$ cat src/rtl/if_stage_if.sv
// ----------------------------------------------------------------------------
// if_stage_if
// Instruction-memory fetch bus used by the RV32I instruction-fetch stage.
// Pipelined request/grant/response protocol:
//   IMEM_REQ    fetch side -> memory : a fetch request is presented
//   IMEM_ADDR   fetch side -> memory : word-aligned fetch address
//   IMEM_GNT    memory -> fetch side : request accepted this cycle
//   IMEM_RVALID memory -> fetch side : response valid (in order, >=1 cycle
//                                      after its grant)
//   IMEM_RDATA  memory -> fetch side : response instruction word
// Modports: master (fetch stage), slave (instruction memory).
// ----------------------------------------------------------------------------
interface if_stage_if;
   logic        IMEM_REQ;
   logic [31:0] IMEM_ADDR;
   logic        IMEM_GNT;
   logic        IMEM_RVALID;
   logic [31:0] IMEM_RDATA;

   modport master (
      output IMEM_REQ,
      output IMEM_ADDR,
      input  IMEM_GNT,
      input  IMEM_RVALID,
      input  IMEM_RDATA
   );

   modport slave (
      input  IMEM_REQ,
      input  IMEM_ADDR,
      output IMEM_GNT,
      output IMEM_RVALID,
      output IMEM_RDATA
   );
endinterface

$ cat src/rtl/if_stage.sv
// ----------------------------------------------------------------------------
// if_stage
// Instruction-fetch stage of the RV32I core. Owns the PC, issues fetches on
// the pipelined instruction-memory bus, buffers returned words in a 2-entry
// FIFO and presents one instruction at a time to decode via the IF/ID
// register.
// Ports:
//   CLK, RST_N        clock (rising edge) and asynchronous active-low reset
//   imem              if_stage_if.master instruction-memory bus
//   REDIRECT          taken branch/jump from execute (highest priority)
//   REDIRECT_PC       redirect target (low two bits ignored)
//   STALL             decode cannot accept; IF/ID holds
//   INSTRUCCION       IF/ID instruction (NOP_INSTR when not valid)
//   PC_ID, PC4_ID     PC of INSTRUCCION and PC_ID+4
//   VALID_ID          IF/ID holds a live instruction
// Optional feature (macro IF_STATS_EN):
//   FETCH_CNT         count of FIFO pops into IF/ID (wrapping)
//   BUBBLE_CNT        count of non-stalled cycles with an empty FIFO (wrapping)
// ----------------------------------------------------------------------------
module if_stage #(
   parameter logic [31:0] RESET_PC  = 32'h0000_0000,
   parameter logic [31:0] NOP_INSTR = 32'h0000_0013
) (
   input  logic        CLK,
   input  logic        RST_N,
   if_stage_if.master  imem,
   input  logic        REDIRECT,
   input  logic [31:0] REDIRECT_PC,
   input  logic        STALL,
   output logic [31:0] INSTRUCCION,
   output logic [31:0] PC_ID,
   output logic [31:0] PC4_ID,
`ifdef IF_STATS_EN
   output logic [31:0] FETCH_CNT,
   output logic [31:0] BUBBLE_CNT,
`endif
   output logic        VALID_ID
);

   logic [31:0] pc_q, pc_d;
   logic [1:0]  outst_q, outst_d;
   logic [1:0]  kill_q, kill_d;
   logic [31:0] tag_pc_q [0:1];
   logic [31:0] tag_pc_d [0:1];
   logic        tag_wr_ptr_q, tag_wr_ptr_d, tag_rd_ptr_q, tag_rd_ptr_d;
   logic [31:0] fifo_word_q [0:1];
   logic [31:0] fifo_word_d [0:1];
   logic [31:0] fifo_pc_q [0:1];
   logic [31:0] fifo_pc_d [0:1];
   logic        fifo_wr_ptr_q, fifo_wr_ptr_d, fifo_rd_ptr_q, fifo_rd_ptr_d;
   logic [1:0]  fifo_cnt_q, fifo_cnt_d;
   logic [31:0] instr_q, instr_d, pc_id_q, pc_id_d, pc4_id_q, pc4_id_d;
   logic        valid_id_q, valid_id_d;

   logic [2:0]  occupancy;
   logic [31:0] redirect_target;
   logic        req, grant, rvalid, push_en, pop_en;

   // Capacity counts only registered state (in flight + buffered), so STALL
   // never reaches IMEM_REQ combinationally and the FIFO cannot overflow.
   always_comb begin
      occupancy       = {1'b0, outst_q} + {1'b0, fifo_cnt_q};
      redirect_target = REDIRECT_PC & 32'hFFFF_FFFC;
      req             = !REDIRECT && (occupancy < 3'd2);
      grant           = req && imem.IMEM_GNT;
      rvalid          = imem.IMEM_RVALID;
      push_en         = rvalid && !REDIRECT && (kill_q == 2'd0);
      pop_en          = !REDIRECT && !STALL && (fifo_cnt_q != 2'd0);
   end

   assign imem.IMEM_REQ  = req;
   assign imem.IMEM_ADDR = pc_q;

   // PC, outstanding/kill counters and the PC tag shadow. Tags are popped by
   // every response, killed or not, so the shadow stays aligned with OUTST
   // across redirects without needing its own flush.
   always_comb begin
      pc_d         = pc_q;
      outst_d      = outst_q;
      kill_d       = kill_q;
      tag_pc_d     = tag_pc_q;
      tag_wr_ptr_d = tag_wr_ptr_q;
      tag_rd_ptr_d = tag_rd_ptr_q;
      if (grant && !rvalid)
         outst_d = outst_q + 2'd1;
      else if (!grant && rvalid)
         outst_d = outst_q - 2'd1;
      if (grant) begin
         pc_d                   = pc_q + 32'd4;
         tag_pc_d[tag_wr_ptr_q] = pc_q;
         tag_wr_ptr_d           = !tag_wr_ptr_q;
      end
      if (rvalid)
         tag_rd_ptr_d = !tag_rd_ptr_q;
      if (REDIRECT) begin
         pc_d   = redirect_target;
         kill_d = outst_q - {1'b0, rvalid};
      end else if (rvalid && (kill_q != 2'd0)) begin
         kill_d = kill_q - 2'd1;
      end
   end

   // Response FIFO of {word, pc}; a redirect empties it in the same cycle.
   always_comb begin
      fifo_word_d   = fifo_word_q;
      fifo_pc_d     = fifo_pc_q;
      fifo_wr_ptr_d = fifo_wr_ptr_q;
      fifo_rd_ptr_d = fifo_rd_ptr_q;
      fifo_cnt_d    = fifo_cnt_q;
      if (REDIRECT) begin
         fifo_wr_ptr_d = 1'b0;
         fifo_rd_ptr_d = 1'b0;
         fifo_cnt_d    = 2'd0;
      end else begin
         if (push_en) begin
            fifo_word_d[fifo_wr_ptr_q] = imem.IMEM_RDATA;
            fifo_pc_d[fifo_wr_ptr_q]   = tag_pc_q[tag_rd_ptr_q];
            fifo_wr_ptr_d              = !fifo_wr_ptr_q;
         end
         if (pop_en)
            fifo_rd_ptr_d = !fifo_rd_ptr_q;
         if (push_en && !pop_en)
            fifo_cnt_d = fifo_cnt_q + 2'd1;
         else if (!push_en && pop_en)
            fifo_cnt_d = fifo_cnt_q - 2'd1;
      end
   end

   // IF/ID register: redirect bubbles it, stall holds it, otherwise it takes
   // the FIFO head or goes to a NOP bubble while keeping the last PC.
   always_comb begin
      instr_d    = instr_q;
      pc_id_d    = pc_id_q;
      pc4_id_d   = pc4_id_q;
      valid_id_d = valid_id_q;
      if (REDIRECT) begin
         instr_d    = NOP_INSTR;
         valid_id_d = 1'b0;
      end else if (!STALL) begin
         if (fifo_cnt_q != 2'd0) begin
            instr_d    = fifo_word_q[fifo_rd_ptr_q];
            pc_id_d    = fifo_pc_q[fifo_rd_ptr_q];
            pc4_id_d   = fifo_pc_q[fifo_rd_ptr_q] + 32'd4;
            valid_id_d = 1'b1;
         end else begin
            instr_d    = NOP_INSTR;
            valid_id_d = 1'b0;
         end
      end
   end

   always_ff @(posedge CLK or negedge RST_N) begin
      if (!RST_N) begin
         pc_q           <= RESET_PC;
         outst_q        <= 2'd0;
         kill_q         <= 2'd0;
         tag_pc_q[0]    <= 32'd0;
         tag_pc_q[1]    <= 32'd0;
         tag_wr_ptr_q   <= 1'b0;
         tag_rd_ptr_q   <= 1'b0;
         fifo_word_q[0] <= 32'd0;
         fifo_word_q[1] <= 32'd0;
         fifo_pc_q[0]   <= 32'd0;
         fifo_pc_q[1]   <= 32'd0;
         fifo_wr_ptr_q  <= 1'b0;
         fifo_rd_ptr_q  <= 1'b0;
         fifo_cnt_q     <= 2'd0;
         instr_q        <= NOP_INSTR;
         pc_id_q        <= 32'd0;
         pc4_id_q       <= 32'd0;
         valid_id_q     <= 1'b0;
      end else begin
         pc_q           <= pc_d;
         outst_q        <= outst_d;
         kill_q         <= kill_d;
         tag_pc_q       <= tag_pc_d;
         tag_wr_ptr_q   <= tag_wr_ptr_d;
         tag_rd_ptr_q   <= tag_rd_ptr_d;
         fifo_word_q    <= fifo_word_d;
         fifo_pc_q      <= fifo_pc_d;
         fifo_wr_ptr_q  <= fifo_wr_ptr_d;
         fifo_rd_ptr_q  <= fifo_rd_ptr_d;
         fifo_cnt_q     <= fifo_cnt_d;
         instr_q        <= instr_d;
         pc_id_q        <= pc_id_d;
         pc4_id_q       <= pc4_id_d;
         valid_id_q     <= valid_id_d;
      end
   end

   assign INSTRUCCION = instr_q;
   assign PC_ID       = pc_id_q;
   assign PC4_ID      = pc4_id_q;
   assign VALID_ID    = valid_id_q;

`ifdef IF_STATS_EN
   logic [31:0] fetch_cnt_q, fetch_cnt_d, bubble_cnt_q, bubble_cnt_d;

   // Pops into IF/ID and empty non-stalled cycles, both free-running.
   always_comb begin
      fetch_cnt_d  = fetch_cnt_q + {31'd0, pop_en};
      bubble_cnt_d = bubble_cnt_q + {31'd0, (!STALL && (fifo_cnt_q == 2'd0))};
   end

   always_ff @(posedge CLK or negedge RST_N) begin
      if (!RST_N) begin
         fetch_cnt_q  <= 32'd0;
         bubble_cnt_q <= 32'd0;
      end else begin
         fetch_cnt_q  <= fetch_cnt_d;
         bubble_cnt_q <= bubble_cnt_d;
      end
   end

   assign FETCH_CNT  = fetch_cnt_q;
   assign BUBBLE_CNT = bubble_cnt_q;
`endif

   // A push into a full FIFO without a simultaneous pop is a design error.
   a_fifo_no_overflow : assert property (@(posedge CLK) disable iff (!RST_N)
      !(push_en && !pop_en && (fifo_cnt_q == 2'd2)));

endmodule
$ cat src/flat_wrapper.sv
// flat-port wrapper written by rule: the top's interface ports become plain ports
module if_stage_flat 
#(
   parameter logic [31:0] RESET_PC  = 32'h0000_0000,
   parameter logic [31:0] NOP_INSTR = 32'h0000_0013
)
  (CLK, RST_N, REDIRECT, REDIRECT_PC, STALL, INSTRUCCION, PC_ID, PC4_ID, VALID_ID, imem_IMEM_REQ, imem_IMEM_ADDR, imem_IMEM_GNT, imem_IMEM_RVALID, imem_IMEM_RDATA);
  if_stage_if imem_i ();
  input  logic CLK;
  input  logic RST_N;
  input  logic REDIRECT;
  input  logic [31:0] REDIRECT_PC;
  input  logic STALL;
  output logic [31:0] INSTRUCCION;
  output logic [31:0] PC_ID;
  output logic [31:0] PC4_ID;
  output logic VALID_ID;
  output wire logic [$bits(imem_i.IMEM_REQ)-1:0] imem_IMEM_REQ;
  output wire logic [$bits(imem_i.IMEM_ADDR)-1:0] imem_IMEM_ADDR;
  input wire logic [$bits(imem_i.IMEM_GNT)-1:0] imem_IMEM_GNT;
  input wire logic [$bits(imem_i.IMEM_RVALID)-1:0] imem_IMEM_RVALID;
  input wire logic [$bits(imem_i.IMEM_RDATA)-1:0] imem_IMEM_RDATA;
  assign imem_IMEM_REQ = imem_i.IMEM_REQ;
  assign imem_IMEM_ADDR = imem_i.IMEM_ADDR;
  assign imem_i.IMEM_GNT = imem_IMEM_GNT;
  assign imem_i.IMEM_RVALID = imem_IMEM_RVALID;
  assign imem_i.IMEM_RDATA = imem_IMEM_RDATA;
  if_stage #(.RESET_PC(RESET_PC), .NOP_INSTR(NOP_INSTR)) u_core (.CLK(CLK), .RST_N(RST_N), .imem(imem_i), .REDIRECT(REDIRECT), .REDIRECT_PC(REDIRECT_PC), .STALL(STALL), .INSTRUCCION(INSTRUCCION), .PC_ID(PC_ID), .PC4_ID(PC4_ID), .VALID_ID(VALID_ID));
endmodule
$ cat config.mk
export PLATFORM = ihp-sg13g2
export DESIGN_NAME = if_stage_flat
export DESIGN_NICKNAME = d
export VERILOG_FILES = /design/src/rtl/if_stage_if.sv /design/src/rtl/if_stage.sv /design/src/flat_wrapper.sv
export SDC_FILE = /design/constraint.sdc
export NUM_CORES = 1
export LEC_CHECK = 0
export BUFFER_PORTS_ARGS = -buffer_cell sg13g2_buf_2
export CAP_MARGIN = 10
export CORE_MARGIN = 20
export CORE_UTILIZATION = 35
export CTS_CLUSTER_SIZE = 4
export DETAILED_ROUTE_END_ITERATION = 8
export PLACE_DENSITY_LB_ADDON = 0.05
export SLEW_MARGIN = 20
export SYNTH_ARGS = -nofsm -noshare
export SYNTH_HDL_FRONTEND = slang
export SYNTH_SLANG_ARGS = --single-unit
$ cat constraint.sdc
create_clock -name CLK -period 1.6 [get_ports CLK]
set_clock_uncertainty 0.15 [all_clocks]
set_input_delay 0.24 -clock CLK [delete_from_list [all_inputs] [get_ports CLK]]
set_output_delay 0.24 -clock CLK [all_outputs]
set_load 0.03 [all_outputs]
==> results of run 1 <==
[what timing repair did]
action / CTS / global route
setup endpoints to repair: 17 / 28
pin swaps: 2 / 26
endpoints found under the hold margin: 102 / 0
resized for setup: 6 / 15
hold buffers: 67 / 0
setup buffers: 0 / 16
[stage by stage]
stage,std cells,cell area (µm²),hold slack [ps],power [µW]
floorplan,1362,26600,110,20300
global placement,1719,29800,121,22800
detailed placement,1720,29800,125,22800
CTS,1890,35400,90.9,35000
global route,1904,35500,105,36300
finish,1904,35500,118,34700
[worst paths after layout]
| kind | slack [ps] | to | from |
|---|---|---|---|
| setup / recovery | 50 | u_core.PC4_ID[30] | u_core.fifo_rd_ptr_q |
| hold / removal | 120 | u_core.fifo_wr_ptr_q | REDIRECT |
| setup reg to reg | 50 | u_core.PC4_ID[30] | u_core.fifo_rd_ptr_q |
| hold reg to reg | 130 | u_core.PC4_ID[14] | u_core.PC4_ID[14] |
| max in group asynchronous | 370 | u_core.tag_pc_q[26] | RST_N |
| min in group asynchronous | 360 | u_core.imem.IMEM_ADDR[16] | RST_N |
[cell usage after synthesis (all sizes together)]
cell type  count
a221oi         7
nor2b         52
nor3          15
or4            2
and4           4
nand4         23
and3           3
and2          12
nor4           8
buf          116
tielo          1
xor2          15
o21ai        126
inv           59
or3            3
nand2        133
nand2b        17
mux2         173
dfrbpq       317
nor2          58
nand3         37
a21o           7
a22oi         50
xnor2         20
a21oi         89
nand3b        10
[power breakdown]
part	internal, µW	switching (µW)
Clock	8750	3180
Combinational	3220	3570
Sequential	14900	1100
[flip-flops by register name (all words and copies together) (netlist names), 2 cells and up]
name                   flops
u_core.PC_ID              30
u_core.kill_q              2
u_core.tag_pc_q           60
u_core.INSTRUCCION        32
u_core.fifo_pc_q          60
u_core.fifo_word_q        64
u_core.imem.IMEM_ADDR     30
u_core.PC4_ID             30
u_core.fifo_cnt_q          2
u_core.outst_q             2
[area by class of cell]
type,count,area share (%)
multi-input cells,864,27.1
tie cells,6,0.123
clock buffers,101,12.4
repair buffers,555,15.7
flip-flops and latches,317,43.7
clock inverters,2,0.0357
inverters,59,0.904
[per-layer routing]
layer	share of wire, %	up-vias	global-route usage [%]
Metal1	-	6035	-
Metal2	48	4926	15.5
Metal3	52	26	13.8
Metal4	0.17	0	0
Metal5	0	-	0
[worst max-delay path, cell delays in order (launching register included)]
cell and delay [ps]:
dfrbpq_2 190, buf_8 90, buf_8 80, mux2_1 150
and2_2 140, nand4_1 130, buf_4 140, nor4_2 150
xnor2_1 110, o21ai_1 90
[logic make-up (layout without fill, tap and decap cells)]
family          after synthesis  after routing
mux                         173            173
other cells                   1              6
flops                       317            317
simple gates                377            377
xor+xnor                     35             35
compound gates              279            279
buf+inv                     175            717
==> reports/metrics.cfg, run 1 <==
[outcome]
status = finished with violations
failed_checks = max-fanout violations

[worst_setup_path]
reg2reg_depth = 9
end_kind = flip-flop
crit_fanout = 8
crit_path_start_kind = flip-flop
cp.arrival_ps = 1670
crit_required_ps = 1720
critPathKind = reg2reg

[clocking]
cts_buffers = 97
cts_root_buf = buf_8
cts.sinks = 317
clock_latency_ps = 400
path_clk_slew_ps = 20
htree_levels = 4
cts.path.max_buffers = 3
cts_tree = done

[finish]
num-nets-final = 1970
area_growth_pct = 33.6
regArea_mm2 = 0.0155
fillers = 4278
multi_input_area_mm2 = 0.00965
fin_util_pct = 47.4
diodes = 0
layout_common_cells = 315 x dfrbpq_1, 258 x buf_2, 192 x buf_1
layout_commonest_cell = dfrbpq_1
drive_gt1_share_pct = 21.7

[routing]
drt_pre_antenna_iters = 4
wl_metal2_um = 26400
drt_iter0_markers = 291
metal3_length_um = 28700
metal4_length_um = 92
ant_nets = 0
routed_via_density = 5.77
routed_wirelength_um = 55200
num_vias = 11000
drc = 0
routedWlPerCell_um = 29.0

[logic_synthesis]
synth_top_area_cell = dfrbpq_1
synth.top_cell.area_share_pct = 58.4
synth_comb_area_leader = simple AND/OR/NAND/NOR gates
synth_compound_area_share_pct = 10.1
ys_types = 33
synthSimpleGateAreaFrac_pct = 12.4
synth.area.top_cells = dfrbpq_1 58%, mux2_1 12%, o21ai_1 4.3%
synth_mux_area_share_pct = 11.8
yosys_warnings = 1
synth-seq-cells = 317
syn_avg_cell_area_um2 = 19.6
syn_area_mm2 = 0.0266
syn_inst = 1357
synth_xor_area_share_pct = 1.91
ys_seq_area_share_pct = 58.4

[flow_run]
maxCapViolations = 0

[die]
tap_cells = 0
core_mm2 = 0.0750
num_io_pins = 200
dieArea_mm2 = 0.0997
initial_core_util_pct = 35.5
die_h_um = 316
die_width_um = 316
fp-row-count = 72

[timing]
worst_slack_ps = 51.0
rsz0062_at_grt = yes
period_share_pct = 96.8
hold_viol = 0
tightest_slew_ps = 280
tns_ps = 0
max_slew_margin_pct = 88.8
setup_viol = 0
period_needed_ps = 1550
drv_fanout = 1
slew_viol_final = 0
fmax_mhz = 646

[place]
gp_congestion = 0.518
dp_hpwl_um = 42400
place_ws_ps = -104
portBuffers = 191

[min_path]
holdCritPathClass = in2reg
hold_depth = 4

[power]
p_leak_uw = 2.76
p_per_area_mw_per_mm2 = 977
peakVddDrop_uv = 19000

[global_routing]
grt_pass1_wl_um = 84500
antenna_found_initial = 0
grt_usage_pct = 7.30
first_global_vias = 12300
grt_start_max_net_pins = 17
overflow = 0

(Power assumes the default switching activity.)
==> run 2: changes to the inputs <==
Settings changed: RECOVER_POWER set to 50.
==> reports/metrics.cfg, run 2 (same netlist as run 1, synthesis figures left out) <==
[outcome]
status = finished with violations
failed_checks = max-fanout violations

[routing]
routed_via_density = 5.76  ; -0.25%
drt_pre_antenna_iters = 4  ; unchanged
ant_nets = 0  ; unchanged
routed_wirelength_um = 55000  ; -0.32%
num_vias = 11000  ; -0.25%
drt_iter0_markers = 286  ; -1.7%
routedWlPerCell_um = 28.9  ; -0.32%
drc = 0  ; unchanged

[clocking]
cts.path.max_buffers = 3  ; unchanged
htree_levels = 4  ; unchanged
cts_root_buf = buf_8
cts_tree = done
cts.sinks = 317  ; unchanged
path_clk_slew_ps = 20  ; about the same
clock_latency_ps = 400  ; about the same
cts_buffers = 97  ; unchanged

[timing]
rsz0062_at_grt = yes
slew_viol_final = 0  ; unchanged
fmax_mhz = 626  ; -3.0%
period_share_pct = 99.8  ; +3.0 points
drv_fanout = 1  ; unchanged
hold_viol = 0  ; unchanged
worst_slack_ps = 3.34  ; -47.6 ps
max_slew_margin_pct = 88.7  ; -0.16 points
tns_ps = 0  ; unchanged
tightest_slew_ps = 284  ; +4.11 ps
setup_viol = 0  ; unchanged
period_needed_ps = 1600  ; +47.6 ps

[die]
tap_cells = 0  ; unchanged
die_width_um = 316  ; unchanged
fp-row-count = 72  ; unchanged
num_io_pins = 200  ; unchanged
initial_core_util_pct = 35.5  ; unchanged
core_mm2 = 0.0750  ; unchanged
die_h_um = 316  ; unchanged
dieArea_mm2 = 0.0997  ; unchanged

[place]
portBuffers = 191  ; unchanged
gp_congestion = 0.518  ; unchanged
dp_hpwl_um = 42400  ; unchanged
place_ws_ps = -104  ; unchanged

[worst_setup_path]
crit_path_start_kind = input pin
path_cells = dlygate4sd3_1, buf_2, inv_1, nor3_1, inv_1, nor3_2, buf_8, buf_1, mux2_1
path_delay_family = buffers and inverters
crit_path_frequent_cell = inv_1
cpPeakStageDelay_ps = 370  ; +180 ps
cpMaxStageDelayCell = dlygate4sd3_1
crit_required_ps = 1730  ; about the same
crit_buf_inv = 6  ; +3
critPathKind = in2reg
crit_fanout = 8  ; unchanged
end_kind = flip-flop
cp.arrival_ps = 1730  ; +60 ps

[finish]
num-nets-final = 1970  ; unchanged
layout_commonest_cell = dfrbpq_1
fin_util_pct = 47.1  ; -0.30 points
layout_common_cells = 315 x dfrbpq_1, 293 x buf_1, 173 x mux2_1
regMostFlops = u_core.fifo_word_q
diodes = 0  ; unchanged
top_regs = u_core.fifo_word_q x64, u_core.fifo_pc_q x60, u_core.tag_pc_q x60
drive_gt1_share_pct = 16.3  ; -5.4 points
largest_reg_flops = 64  ; unchanged
area_growth_pct = 32.7

[global_routing]
grt_pass1_wl_um = 84500  ; unchanged
grt_usage_pct = 7.30  ; unchanged
overflow = 0  ; unchanged
antenna_found_initial = 0  ; unchanged
grt_start_max_net_pins = 17  ; unchanged
first_global_vias = 12300  ; unchanged

[min_path]
holdCritPathClass = in2reg

[power]
p_leak_uw = 2.77  ; +0.14%
p_total_uw = 34500  ; -0.50%
peakVddDrop_uv = 11700  ; -38%
p_per_area_mw_per_mm2 = 978  ; +0.14%

[flow_run]
maxCapViolations = 0  ; unchanged

[run 2: cell count changes in the layout (fill, tap and decap cells not counted)]
cell / delta
buf_1: +101
buf_2: -98
buf_8: -2
buf_4: -1
nor3_1: +1
nor3_2: -1
[run 2: power by group]
part | internal, µW | switching, µW | total [µW]
sequential | 14900 | 1080 | 16000
clock | 8750 | 3170 | 11900
combinational | 3080 | 3570 | 6660
total | 26700 | 7820 | 34500
[run 2: final cells by class]
class / count / area [µm²]
clock inverter: 2 / 12.7
multi-input combinational: 864 / 9640
sequential: 317 / 15500
tie: 6 / 43.5
timing repair buffer: 555 / 5360
fill: 4309 / 39700
inverter: 59 / 321
clock buffer: 101 / 4410
[run 2: worst paths after layout]
path / start / end / slack (ps) / depth (start not counted)
max: imem_IMEM_RVALID / u_core.fifo_word_q[38] / 3 / 9
min: REDIRECT / u_core.fifo_wr_ptr_q / 120 / 4
max reg2reg: u_core.fifo_rd_ptr_q / u_core.PC4_ID[28] / 50 / 9
min reg2reg: u_core.PC4_ID[14] / u_core.PC4_ID[14] / 130 / 2
max in group asynchronous: RST_N / u_core.fifo_word_q[25] / 120 / 5
min in group asynchronous: RST_N / u_core.imem.IMEM_ADDR[16] / 450 / 2
[run 2: metal layers]
metal	vias up	GRT usage, %	routed length, µm
Metal1	6036	-	-
Metal2	4895	15.5	26300
Metal4	0	0	138
Metal3	28	13.8	28600
Metal5	-	0	0
[run 2: timing repair]
action / CTS / global route
hold buffers: 67 / 0
cloned: 0 / 0
pin swaps: 2 / 26
endpoints found under the setup margin: 17 / 28
hold endpoints to repair: 102 / 0
resized for setup: 6 / 15
setup buffers: 0 / 16
[run 2: stage by stage]
stage	hold slack (ps)	instance area (µm²)	instances
3_5_place_dp	125	29800	1720
3_3_place_gp	121	29800	1719
2_1_floorplan	110	26600	1362
5_1_grt	105	35300	1904
6_report	116	35300	1904
4_1_cts	90.9	35400	1890
[run 2: worst min-delay path, cell delays in order]
cell and delay, ps:
buf_2 60, buf_1 120, buf_1 160, nor2_1 60
==> run 3: changes to the inputs <==
==> constraint.sdc (replaced) <==
create_clock -name CLK -period 1.6 [get_ports CLK]
set_clock_uncertainty 0.15 [all_clocks]
set_input_delay 0.32 -clock CLK [delete_from_list [all_inputs] [get_ports CLK]]
set_output_delay 0.32 -clock CLK [all_outputs]
set_load 0.03 [all_outputs]
==> reports/metrics.cfg, run 3 (same netlist as run 1, synthesis figures left out) <==
[routing]
routed_via_density = 5.85  ; +1.7%
ant_nets = 0  ; unchanged
routedWlPerCell_um = 29.4  ; +1.6%
drc = 0  ; unchanged
drt_pre_antenna_iters = 4  ; unchanged
num_vias = 11100  ; +1.7%
metal4_length_um = 208  ; +51%
wl_metal2_um = 26200  ; -0.47%
metal3_length_um = 29500  ; +3.2%
drt_iter0_markers = 334  ; +17%
routed_wirelength_um = 55900  ; +1.6%

[clocking]
cts.path.max_buffers = 3  ; unchanged
cts.sinks = 317  ; unchanged
path_clk_slew_ps = 20  ; about the same
clock_latency_ps = 400  ; about the same
htree_levels = 4  ; unchanged
cts_buffers = 97  ; unchanged
cts_root_buf = buf_8
cts_tree = done

[min_path]
holdCritPathClass = in2reg
hold_depth = 3  ; -1
min_to = u_core.tag_rd_ptr_q
min_from = imem_IMEM_RVALID

[finish]
layout_commonest_cell = dfrbpq_1
largest_reg_flops = 64  ; unchanged
regMostFlops = u_core.fifo_word_q
area_growth_pct = 33.4
num-nets-final = 1969  ; -0.051%
drive_gt1_share_pct = 18.9  ; +2.6 points
diodes = 0  ; unchanged
top_regs = u_core.fifo_word_q x64, u_core.fifo_pc_q x60, u_core.tag_pc_q x60
layout_common_cells = 314 x dfrbpq_1, 249 x buf_1, 201 x buf_2

[worst_setup_path]
crit_fanout = 8  ; unchanged
reg2reg_depth = 9  ; unchanged
r2r-end = u_core.PC4_ID[16]
rrSetupSlack_ps = 20  ; -30 ps
critPathKind = reg2reg
r2r-start = u_core.fifo_rd_ptr_q
crit_path_start_kind = flip-flop
cp.arrival_ps = 1710  ; -20 ps
crit_required_ps = 1740  ; about the same
end_kind = flip-flop

[timing]
rsz0062_at_grt = yes
drv_fanout = 1  ; unchanged
period_share_pct = 98.6  ; -1.2 points
slew_viol_final = 0  ; unchanged
tns_ps = 0  ; unchanged
worst_slack_ps = 23.1  ; +19.7 ps
period_needed_ps = 1580  ; -19.7 ps
whs_ps = 94.5  ; -21.8 ps
max_slew_margin_pct = 87.1  ; -1.5 points
hold_viol = 0  ; unchanged
setup_viol = 0  ; unchanged
tightest_slew_ps = 323  ; +38.3 ps
fmax_mhz = 634  ; +1.3%

[die]
die_h_um = 316  ; unchanged
die_width_um = 316  ; unchanged
num_io_pins = 200  ; unchanged
initial_core_util_pct = 35.5  ; unchanged
dieArea_mm2 = 0.0997  ; unchanged
fp-row-count = 72  ; unchanged
core_mm2 = 0.0750  ; unchanged
tap_cells = 0  ; unchanged

[place]
dp_hpwl_um = 42900  ; +1.1%
portBuffers = 191  ; unchanged
gp_congestion = 0.519  ; +0.15%
place_ws_ps = -63.2  ; +41.2 ps

[outcome]
failed_checks = max-fanout violations
status = finished with violations

[power]
peakVddDrop_uv = 22100  ; +89%
p_per_area_mw_per_mm2 = 978  ; about the same
p_leak_uw = 2.76  ; -0.23%

[global_routing]
antenna_found_initial = 0  ; unchanged
grt_usage_pct = 7.34  ; +0.039 points
grt_start_max_net_pins = 17  ; unchanged
first_global_vias = 12400  ; +1.0%
overflow = 0  ; unchanged
grt_pass1_wl_um = 85400  ; +1.1%

[flow_run]
maxCapViolations = 0  ; unchanged

-- run 3: changes by cell type in the layout (fill, tap and decap cells not counted), moves of 3 or more --
cell | previous run | this run
buf_1 | 293 | 249
buf_2 | 160 | 201
buf_8 | 14 | 23
buf_4 | 25 | 21
dlygate4sd3_1 | 67 | 64
-- run 3: where the power goes --
group          internal, µW  switching, µW
sequential            14900           1130
combinational          3210           3560
clock                  8750           3180
-- run 3: metal layers --
metal,track usage (%),vias to the layer above,part of all wire (%)
Metal1,-,6029,-
Metal2,15.4,5052,47
Metal3,14.0,59,53
Metal4,0,0,0.37
Metal5,0,-,0
-- run 3: worst max-delay path by stage --
| stage | start | end | slack (ps) |
|---|---|---|---|
| after CTS | u_core.fifo_rd_ptr_q | u_core.PC4_ID[11] | 9 |
| after floorplan | u_core.imem.IMEM_ADDR[4] | u_core.imem.IMEM_ADDR[25] | 40 |
| after global placement | u_core.fifo_rd_ptr_q | u_core.PC4_ID[30] | -50 |
| after detailed placement | u_core.fifo_rd_ptr_q | u_core.PC4_ID[29] | -60 |
| after global routing | u_core.fifo_rd_ptr_q | u_core.PC4_ID[29] | -100 |
| final | u_core.fifo_rd_ptr_q | u_core.PC4_ID[16] | 20 |
-- run 3: repair_timing --
item	4_1_cts	5_1_grt
setup buffers	0	11
hold endpoints to repair	96	0
pin swaps	0	24
resized for setup	3	20
setup endpoints to repair	29	33
gates cloned	0	0
hold buffers	64	0
-- run 3: cell type report --
type | instances | area (µm²)
sequential | 317 | 15500
multi-input combinational | 864 | 9650
tie | 6 | 43.5
clock inverter | 2 | 12.7
inverter | 59 | 321
fill | 4305 | 39500
clock buffer | 101 | 4410
timing repair buffer | 554 | 5520
-- run 3: critical path, cell delays in order, from the launching register on --
cell and delay, ps:
dfrbpq_2 230, buf_8 100, nand2b_1 90, o21ai_1 160, buf_1 110, and4_1 170, buf_8 100, nand3_1 80
a221oi_1 140, a21o_1 130
-- run 3: per-stage QoR --
stage | total power (µW) | util [%] | area (µm²) | instances
after CTS | 35100 | 47.4 | 35500 | 1892
after detailed placement | 22900 | 40.1 | 30100 | 1725
after global placement | 22900 | 40.1 | 30100 | 1725
after floorplan | 20300 | - | 26600 | 1362
final | 34700 | 47.3 | 35500 | 1903
after global routing | 36300 | 47.3 | 35500 | 1903
